`config.mk`:
```
export PLATFORM = ihp-sg13g2
export DESIGN_NAME = adder_unit
export DESIGN_NICKNAME = d
export VERILOG_FILES = /design/src/rtl/adder_unit.sv
export SDC_FILE = /design/constraint.sdc
export NUM_CORES = 1
export LEC_CHECK = 0
export BUFFER_PORTS_ARGS = -buffer_cell sg13g2_buf_4
export CORE_MARGIN = 24
export CORE_UTILIZATION = 40
export DETAILED_ROUTE_END_ITERATION = 12
export GPL_TIMING_DRIVEN = 0
export PLACE_DENSITY = 0.67
export SETUP_SLACK_MARGIN = 0.2
export SYNTH_ARGS = -nofsm -noshare
export SYNTH_HDL_FRONTEND = slang
export SYNTH_SLANG_ARGS = --single-unit
```
`constraint.sdc`:
```
create_clock -name clk -period 3.71 [get_ports clk]
set_input_delay 0.371 -clock clk [delete_from_list [all_inputs] [get_ports clk]]
set_output_delay 0.371 -clock clk [all_outputs]
set_load 0.03 [all_outputs]
```
`src/rtl/adder_unit.sv`:
```
// rtl/adder_unit.sv - 32-bit registered two-level carry-lookahead adder/subtractor; flags under ADDER_FLAGS_EN
module adder_unit (
    input  logic        clk,
    input  logic        rst_n,
    input  logic [31:0] a,
    input  logic [31:0] b,
    input  logic        sub,
    input  logic        in_valid,
    output logic [31:0] y,
    output logic        out_valid
`ifdef ADDER_FLAGS_EN
    ,
    output logic        cout,
    output logic        ovf,
    output logic        zero
`endif
);

    // Group generate/propagate for one 4-bit slice, independent of its carry-in.
    function automatic logic [1:0] group_gp(input logic [3:0] g, input logic [3:0] p);
        logic gg;
        logic gp;
        gg = g[3] | (p[3] & g[2]) | (p[3] & p[2] & g[1]) | (p[3] & p[2] & p[1] & g[0]);
        gp = &p;
        return {gg, gp};
    endfunction

    // Carries into bits 0..3 of a slice, each a flat sum-of-products of the slice carry-in.
    function automatic logic [3:0] group_carry(input logic [3:0] g, input logic [3:0] p, input logic ci);
        logic [3:0] c;
        c[0] = ci;
        c[1] = g[0] | (p[0] & ci);
        c[2] = g[1] | (p[1] & g[0]) | (p[1] & p[0] & ci);
        c[3] = g[2] | (p[2] & g[1]) | (p[2] & p[1] & g[0]) | (p[2] & p[1] & p[0] & ci);
        return c;
    endfunction

    // Second-level unit: carry into group k expanded as OR of G[j]&P[j+1..k-1] terms.
    function automatic logic lookahead(input logic [7:0] gg, input logic [7:0] gp,
                                       input logic ci, input int k);
        logic c;
        logic t;
        c = ci;
        for (int m = 0; m < k; m++) c = c & gp[m];
        for (int j = 0; j < k; j++) begin
            t = gg[j];
            for (int m = j + 1; m < k; m++) t = t & gp[m];
            c = c | t;
        end
        return c;
    endfunction

    logic [31:0] bb;
    logic [31:0] g;
    logic [31:0] p;
    logic [31:0] c;
    logic [31:0] sum;
    logic [7:0]  grp_g;
    logic [7:0]  grp_p;
    logic [7:0]  grp_c;
    logic        cin;

    assign cin = sub;
    assign bb  = sub ? ~b : b;
    assign g   = a & bb;
    assign p   = a ^ bb;

    for (genvar k = 0; k < 8; k++) begin : g_grp
        assign {grp_g[k], grp_p[k]} = group_gp(g[4*k +: 4], p[4*k +: 4]);
        assign grp_c[k]             = lookahead(grp_g, grp_p, cin, k);
        assign c[4*k +: 4]          = group_carry(g[4*k +: 4], p[4*k +: 4], grp_c[k]);
    end

    assign sum = p ^ c;

    logic [31:0] y_q;
    logic [31:0] y_d;
    logic        valid_q;
    logic        valid_d;

    always_comb begin
        y_d     = y_q;
        valid_d = in_valid;
        if (in_valid) begin
            y_d = sum;
        end
    end

    always_ff @(posedge clk or negedge rst_n) begin
        if (!rst_n) begin
            y_q     <= 32'd0;
            valid_q <= 1'b0;
        end else begin
            y_q     <= y_d;
            valid_q <= valid_d;
        end
    end

    assign y         = y_q;
    assign out_valid = valid_q;

`ifdef ADDER_FLAGS_EN
    logic carry_out;
    logic cout_q, cout_d;
    logic ovf_q, ovf_d;
    logic zero_q, zero_d;

    assign carry_out = lookahead(grp_g, grp_p, cin, 8);

    always_comb begin
        cout_d = cout_q;
        ovf_d  = ovf_q;
        zero_d = zero_q;
        if (in_valid) begin
            cout_d = carry_out;
            ovf_d  = (a[31] == bb[31]) && (sum[31] != a[31]);
            zero_d = (sum == 32'd0);
        end
    end

    // zero is a registered flag, so it reads 0 in reset even though y is 0.
    always_ff @(posedge clk or negedge rst_n) begin
        if (!rst_n) begin
            cout_q <= 1'b0;
            ovf_q  <= 1'b0;
            zero_q <= 1'b0;
        end else begin
            cout_q <= cout_d;
            ovf_q  <= ovf_d;
            zero_q <= zero_d;
        end
    end

    assign cout = cout_q;
    assign ovf  = ovf_q;
    assign zero = zero_q;
`endif

endmodule

```
==> results of run 1 <==
==> sequential cells by signal (all words and copies together), names as in the netlist <==
signal	flops
y	32
out_valid	1
==> stage by stage <==
| step | setup TNS (ns) | util | hold WS, ns |
|---|---|---|---|
| 2_1_floorplan | 0 | - | 0.3574 |
| 5_1_grt | 0 | 0.5256 | 0.2734 |
| 3_5_place_dp | -1.260 | 0.4794 | 0.2906 |
| 3_3_place_gp | -0.07378 | 0.4632 | 0.2881 |
| 6_report | 0 | 0.5256 | 0.2923 |
| 4_1_cts | 0 | 0.4972 | 0.2805 |
==> layout by cell type (no fill, tap or decap), drive strengths merged <==
cell type and n:
xor2 30, nor4 1, mux4 1, a21o 18, nand3b 11, a21oi 61
dfrbpq 33, mux2 9, or4 1, and4 4, nand2b 30, nor3 16
xnor2 55, nand3 21, nand4 7, or2 16, buf 210, a221oi 19
inv 37, a22oi 22, or3 4, nand2 50, o21ai 59, and3 6
nor2 75, and2 16, nor2b 11
==> metal layers <==
layer / GRT usage / wire [um]
Metal4: 0.001600 / 1092
Metal3: 0.1179 / 9067
Metal5: 0 / 29
Metal2: 0.1991 / 11290
==> cell families after synthesis <==
family                    after synthesis
buffers and inverters                  97
and+or+nand+nor                       269
AOI/OAI and AO/OA                     179
DFF                                    33
muxes                                  10
xor gates and xnor gates               85
==> worst paths after layout <==
kind	end	from	slack, ns
min in group asynchronous	y[13]$_DFFE_PN0P_	rst_n	0.59
max in group asynchronous	y[0]$_DFFE_PN0P_	rst_n	2.50
setup reg to reg	y[31]$_DFFE_PN0P_	y[31]$_DFFE_PN0P_	3.18
hold / removal	out_valid$_DFF_PN0_	in_valid	0.29
setup / recovery	y[31]$_DFFE_PN0P_	a[11]	0.33
hold reg to reg	y[30]$_DFFE_PN0P_	y[30]$_DFFE_PN0P_	0.30
==> power by group through the flow <==
stage	clock, W	sequential, W	combinational, W
2_1_floorplan	0	0.000690	0.000321
3_3_place_gp	0	0.000621	0.000592
3_5_place_dp	0	0.000623	0.000617
4_1_cts	0.000306	0.000620	0.000627
5_1_grt	0.000322	0.000626	0.000726
6_report	0.000298	0.000618	0.000668
==> layout make-up <==
| type | instances | area (um2) |
|---|---|---|
| plain buffers | 67 | 736.6 |
| clock buffers | 9 | 212.3 |
| clock inverters | 7 | 38.10 |
| fillers | 1182 | 9172 |
| inverters | 30 | 170.6 |
| multi-input cells | 543 | 5701 |
| flip-flops and latches | 33 | 1617 |
| repair buffers | 134 | 1687 |
==> repair_timing <==
| action | in CTS | in global routing |
|---|---|---|
| setup endpoints to repair | 6 | 5 |
| setup buffers | 9 | 22 |
| pin swaps | 12 | 38 |
| resized for setup | 6 | 48 |
==> flow_summary.ini, run 1 <==
[yosys]
syn_area_mm2 = 0.008085
synth_comb_area_leader = simple AND/OR/NAND/NOR gates
yosys-top-cells-count = 75 x nor2_1, 61 x a21oi_1, 59 x o21ai_1, 55 x xnor2_1, 50 x nand2_1
yosys_most_used_dff = dfrbpq_1
yosys_warnings = 1
synthMostInstantiatedCell = nor2_1
syn_avg_cell_area_um2 = 12.01
ys_seq_elements = 33
synth_xor_area_frac = 0.1526
synth_top_cell_area_share = 0.2000
synth_compound_area_frac = 0.2266
muxShareOfSynthArea = 0.02491
yosysTopAreaCell = dfrbpq_1
synthSimpleGateAreaFrac = 0.2933
yosys.cell_types.count = 33
syn_nets = 741
synth.area.top_cells = dfrbpq_1 20%, xnor2_1 9.9%, a21oi_1 6.8%, nor2_1 6.7%, o21ai_1 6.6%
synth_cells = 673
yosysSeqAreaShare = 0.2000

[cts]
cts_buffers = 9
cts_tree = done
clk_path_buf_depth = 2
clockRootBuffer = buf_8
clock-sinks = 33
hold_buffers = 0
htreeDepth = 3
clock_latency_ns = 0.17
clk_pin_slew_ns = 0.03

[route]
vias = 5064
postRouteAntennaNets = 0
drcViolationCount = 0
wl_mm = 21.48
routedWlPerCell_um = 26.09
dr.pass1.iters = 5
viasPerCell = 6.153
drt_iter0_drc = 352

[timing]
slew_headroom = 0.8347
rsz0062_at_grt = yes
hold_viol = 0
min_period_ns = 3.380
period_share = 0.9112
fin_skew_ns = 0
finalSetupViolCount = 0
drv_fanout = 0
worst_slew_pin_slew_ns = 0.4144
worst_slack_ns = 0.3295
drv_slew = 0
max_freq_mhz = 295.8

[worst_setup_path]
worstSetupPathType = input port to flip-flop
critical_path.slowest_cell = and4_1
reg2reg_depth = 2
critical_path_buf_inv_count = 8
worst-path-stages = 27
slowest_delay_ns = 0.20
cp-end-kind = flip-flop
cp.arrival_ns = 3.43
crit_path_start_kind = input port
critPathTopFamily = compound AO/OA/AOI/OAI gates
critical_path_required_ns = 3.76
worst-path-max-fanout = 8

[worst_hold_path]
hp-class = input port to flip-flop
holdPathStages = 1

[pwr]
p_clk_frac = 0.188
ir_worst_vdd_mv = 2.574
p_sw_w = 0.0005022
power_w = 0.001584
cellPowerDensity_mw_per_mm2 = 155.8
sw_frac_of_total = 0.3171
combPwrFrac = 0.422
p_leak_nw = 632.0
power.internal_w = 0.001081
pwr-share-seq = 0.390

[global_routing]
grt_pass1_vias = 4914
grt_usage = 0.07735
grt_antenna_before_repair = 0
grt_max_degree = 9
grt_remaining_overflow = 0
grt_first_pass_wirelength_mm = 32.67

[die]
row_count = 36
die_h_um = 190.2
coreArea_mm2 = 0.01933
initial_core_util = 0.4182
num_tap_cells = 0
dieArea_mm2 = 0.03616
boundaryPins = 101
die_x_um = 190.2

[final_layout]
final_cells = 823
final_area_mm2 = 0.01016
layout-area-overhead-vs-synth_pct = 25.70
nNetsFinal = 886
drive_gt1_frac = 0.1567
n_antenna_cell = 0

[run]
maxCapViolCount = 0

[place]
io_buffers = 60
post_dp_cell_area_mm2 = 0.009268
place_ws_ns = -0.3641
place_inst = 776
dp_hpwl_mm = 17.29
place_congestion = 0.5340

[status]
status = completed
Note: power is estimated with default switching activity, not from simulation.
==> inputs of run 2 (changes only) <==
--- a/config.mk
+++ b/config.mk
@@ -6,11 +6,11 @@
 export NUM_CORES = 1
 export LEC_CHECK = 0
 export BUFFER_PORTS_ARGS = -buffer_cell sg13g2_buf_4
+export CAP_MARGIN = 20
 export CORE_MARGIN = 24
 export CORE_UTILIZATION = 40
 export DETAILED_ROUTE_END_ITERATION = 12
 export GPL_TIMING_DRIVEN = 0
-export PLACE_DENSITY = 0.67
 export SETUP_SLACK_MARGIN = 0.2
 export SYNTH_ARGS = -nofsm -noshare
 export SYNTH_HDL_FRONTEND = slang
==> flow_summary.ini, run 2 (synthesis results as in run 1) <==
[worst_setup_path]
critical_path_required_ns = 3.76
worst-path-max-fanout = 6
r2r_start = y[31]$_DFFE_PN0P_
reg2reg_to = y[31]$_DFFE_PN0P_
reg2reg_depth = 2
rrSetupSlack_ns = 3.20
critical_path.slowest_cell = a221oi_1
worstSetupPathType = input port to flip-flop
slowest_delay_ns = 0.21
cp-end-kind = flip-flop
cp.arrival_ns = 3.64
crit_path_start_kind = input port
crit_top_cell = a221oi_1

[global_routing]
grt_usage = 0.07751
grt_first_pass_wirelength_mm = 32.82
grt_remaining_overflow = 0
grt_antenna_before_repair = 0
grt_max_degree = 9
grt_pass1_vias = 5039

[timing]
drv_fanout = 0
drv_slew = 0
finalSetupViolCount = 0
rsz0062_at_grt = yes
min_period_ns = 3.588
finalSetupTns_ns = 0
period_share = 0.9672
slew_headroom = 0.8240
hold_viol = 0
max_freq_mhz = 278.7
worst_slew_pin_slew_ns = 0.4413
fin_skew_ns = 0

[place]
place_inst = 776
dp_hpwl_mm = 17.08
place_congestion = 0.5248
io_buffers = 60

[status]
status = completed

[route]
dr.pass1.iters = 5
routedWlPerCell_um = 25.30
wl_metal4_mm = 1.141
metal2_length_mm = 11.57
drcViolationCount = 0
vias = 5337
postRouteAntennaNets = 0
drt_iter0_drc = 372
wl_mm = 22.01
wl_metal3_mm = 9.287
viasPerCell = 6.134

[pwr]
p_clk_frac = 0.185
p_leak_nw = 619.0
p_sw_w = 0.0005180
pwr-share-seq = 0.383
ir_worst_vdd_mv = 2.566
sw_frac_of_total = 0.3203
cellPowerDensity_mw_per_mm2 = 153.8
power.internal_w = 0.001098
combPwrFrac = 0.432

[die]
dieArea_mm2 = 0.03616
initial_core_util = 0.4182
boundaryPins = 101
coreArea_mm2 = 0.01933
die_h_um = 190.2
num_tap_cells = 0
die_x_um = 190.2
row_count = 36

[final_layout]
nNetsFinal = 933
fillCellCount = 1144
final_cell_mix = 142 x buf_1, 74 x nor2_1, 66 x buf_4, 59 x o21ai_1
multiInputGateArea_mm2 = 0.005708
drive_gt1_frac = 0.1575
n_antenna_cell = 0
final_cells = 870
largest_reg_flops = 32
final_common_cell = buf_1
seq_area_mm2 = 0.001617
layout-area-overhead-vs-synth_pct = 30.03

[cts]
clock-sinks = 33
cts_buffers = 9
clockRootBuffer = buf_8
cts_tree = done
clk_pin_slew_ns = 0.03
clock_latency_ns = 0.17
htreeDepth = 3
clk_path_buf_depth = 2

[worst_hold_path]
hold_path.startpoint = in_valid
hp-class = input port to flip-flop
holdPathStages = 1
min_to = out_valid$_DFF_PN0_

[run]
maxCapViolCount = 0
-- run 2: worst max-delay path by stage --
stage          startpoint                end  slack (ns)
2_1_floorplan        b[5]  y[31]$_DFFE_PN0P_        0.55
3_3_place_gp         a[6]  y[30]$_DFFE_PN0P_       -0.04
3_5_place_dp          sub  y[31]$_DFFE_PN0P_       -0.46
4_1_cts              a[5]  y[30]$_DFFE_PN0P_        0.21
5_1_grt              a[6]  y[21]$_DFFE_PN0P_       -0.03
6_report             a[6]  y[31]$_DFFE_PN0P_        0.12
-- run 2: layout make-up --
cell class,instances,share of cell area
Multi-Input combinational cell,543,0.5430
Clock buffer,9,0.02019
Timing Repair Buffer,181,0.1949
Clock inverter,7,0.003624
Inverter,30,0.01709
Sequential cell,33,0.1538
Buffer,67,0.06748
-- run 2: power by group through the flow --
stage               sequential (W)  clock [W]  combinational [W]
detailed placement        0.000624          0           0.000617
finish                    0.000620   0.000299           0.000698
CTS                       0.000622   0.000302           0.000642
global route              0.000627   0.000318           0.000758
floorplan                 0.000690          0           0.000321
global placement          0.000623          0           0.000592
-- run 2: through the flow --
stage | hold slack [ns] | instance area [um2] | utilization | worst slack (ns) | total power [W]
3_3_place_gp | 0.2877 | 8956 | 0.4632 | -0.04230 | 0.001215
4_1_cts | 0.2828 | 9749 | 0.5042 | 0.2107 | 0.001566
2_1_floorplan | 0.3574 | 8085 | - | 0.5485 | 0.001011
5_1_grt | 0.2760 | 10510 | 0.5437 | -0.03054 | 0.001704
3_5_place_dp | 0.2898 | 9268 | 0.4794 | -0.4581 | 0.001240
6_report | 0.2938 | 10510 | 0.5437 | 0.1218 | 0.001617
-- run 2: worst max-delay path, delay by kind of cell --
kind | cells | cell delay [ns]
simple gates | 9 | 1.00
compound gates | 9 | 1.17
buf+inv | 13 | 1.10
-- run 2: per-layer routing --
layer | track usage | up-vias | part of all wire
Metal2 | 0.1991 | 2424 | 0.53
Metal3 | 0.1197 | 211 | 0.42
Metal1 | - | 2700 | -
Metal4 | 0 | 2 | 0.052
Metal5 | 0 | - | 0.00045
-- run 2: timing repair --
| action | in CTS | in global routing |
|---|---|---|
| hold buffers | 0 | 0 |
| gates resized for setup | 9 | 55 |
| setup endpoints to repair | 7 | 6 |
| setup buffers | 25 | 53 |
| pin swaps | 8 | 40 |
==> inputs of run 3 (changes only) <==
--- a/config.mk
+++ b/config.mk
@@ -8,7 +8,7 @@
 export BUFFER_PORTS_ARGS = -buffer_cell sg13g2_buf_4
 export CAP_MARGIN = 20
 export CORE_MARGIN = 24
-export CORE_UTILIZATION = 40
+export CORE_UTILIZATION = 25
 export DETAILED_ROUTE_END_ITERATION = 12
 export GPL_TIMING_DRIVEN = 0
 export SETUP_SLACK_MARGIN = 0.2
==> flow_summary.ini, run 3 (synthesis results as in run 1) <==
[final_layout]
largest_reg_flops = 32
final_common_cell = buf_1
final_cell_mix = 129 x buf_1, 72 x nor2_1, 66 x buf_4, 59 x o21ai_1, 56 x a21oi_1
seq_area_mm2 = 0.001617
fillCellCount = 2148
fin_util = 0.3298
n_antenna_cell = 0
nNetsFinal = 914
multiInputGateArea_mm2 = 0.005706
drive_gt1_frac = 0.1539
layout-area-overhead-vs-synth_pct = 27.33

[route]
dr.pass1.iters = 4
viasPerCell = 5.913
wl_mm = 23.54
postRouteAntennaNets = 0
routedWlPerCell_um = 27.66
drcViolationCount = 0
drt_iter0_drc = 284
vias = 5032

[die]
initial_core_util = 0.2590
dieArea_mm2 = 0.05191
die_x_um = 227.8
coreArea_mm2 = 0.03121
num_tap_cells = 0
boundaryPins = 101
die_h_um = 227.8
row_count = 46

[place]
place_congestion = 0.5180
dp_hpwl_mm = 18.96
io_buffers = 60

[global_routing]
grt_usage = 0.05913
grt_pass1_vias = 5080
grt_antenna_before_repair = 0
grt_first_pass_wirelength_mm = 34.79
grt_max_degree = 9
grt_remaining_overflow = 0

[timing]
rsz0062_at_grt = yes
period_share = 0.9745
timing.hold.ws_ns = 0.2869
slew_headroom = 0.8229
min_period_ns = 3.616
drv_fanout = 0
finalSetupViolCount = 0
finalSetupTns_ns = 0
drv_slew = 0
fin_skew_ns = 0
worst_slew_pin_slew_ns = 0.4441
max_freq_mhz = 276.6
hold_viol = 0

[worst_setup_path]
cp-end-kind = flip-flop
critical_path.slowest_cell = a221oi_1
critical_path_required_ns = 3.76
slowest_delay_ns = 0.21
worst-path-max-fanout = 5
crit_path_start_kind = input port
cp.arrival_ns = 3.66
worstSetupPathType = input port to flip-flop
crit_top_cell = buf_1

[cts]
htreeDepth = 3
clockRootBuffer = buf_8
clock-sinks = 33
clk_pin_slew_ns = 0.03
hold_buffers = 0
cts_buffers = 9
cts_tree = done
clk_path_buf_depth = 2
clock_latency_ns = 0.17

[pwr]
ir_worst_vdd_mv = 1.784
p_leak_nw = 1359
cellPowerDensity_mw_per_mm2 = 155.6
power_w = 0.001602

[worst_hold_path]
hp-class = input port to flip-flop

[run]
maxCapViolCount = 0

[status]
status = completed
## run 3: changes by cell type in the layout (fill, tap and decap cells not counted), sizes merged
| cell | previous run | this run |
|---|---|---|
| buf | 257 | 238 |
## run 3: power breakdown
part | total [W] | switching [W] | internal [W]
clock network | 0.000306 | 0.000121 | 0.000184
logic | 0.000682 | 0.000365 | 0.000317
registers | 0.000614 | 0.0000312 | 0.000583
## run 3: worst max-delay path, delay by kind of cell
family	cells	cell delay [ns]
buffers and inverters	27	1.97
AO/OA/AOI/OAI	7	0.78
AND/OR/NAND/NOR	5	0.40
XOR/XNOR	1	0.12
## run 3: worst paths after layout
kind	cells after the start	endpoint	start	slack [ns]
worst min-delay path	1	out_valid$_DFF_PN0_	in_valid	0.29
worst min register to register	2	y[21]$_DFFE_PN0P_	y[21]$_DFFE_PN0P_	0.30
worst max-delay path	40	y[17]$_DFFE_PN0P_	a[6]	0.09
min in group asynchronous	2	y[27]$_DFFE_PN0P_	rst_n	0.55
worst max register to register	2	y[31]$_DFFE_PN0P_	y[31]$_DFFE_PN0P_	3.19
max in group asynchronous	3	y[20]$_DFFE_PN0P_	rst_n	2.84
## run 3: layer usage
metal   vias up  global-route usage  routed length [um]
Metal1     2662                   -                   -
Metal2     2274              0.1441               12640
Metal3       96             0.09626               10400
Metal4        0            0.001186                 491
Metal5        -                   0                   0
## run 3: repair_timing
item	CTS	global route
setup buffers	36	23
setup endpoints to repair	7	9
gates resized for setup	12	38
pin swaps	15	37
## run 3: area by class of cell
class	instances	share of cell area
clock buffers	9	0.02062
plain buffers	67	0.07032
multi-input cells	543	0.5543
repair buffers	162	0.1775
inverters	30	0.01657
flip-flops and latches	33	0.1570
clock inverters	7	0.003701
## run 3: through the flow
step	instance area (um2)	instances	worst slack, ns
after floorplan	8085	673	0.5485
after global placement	8956	733	-0.1456
after detailed placement	9268	776	-0.4993
after CTS	9843	828	0.1970
after global routing	10290	851	-0.1312
final	10290	851	0.09450
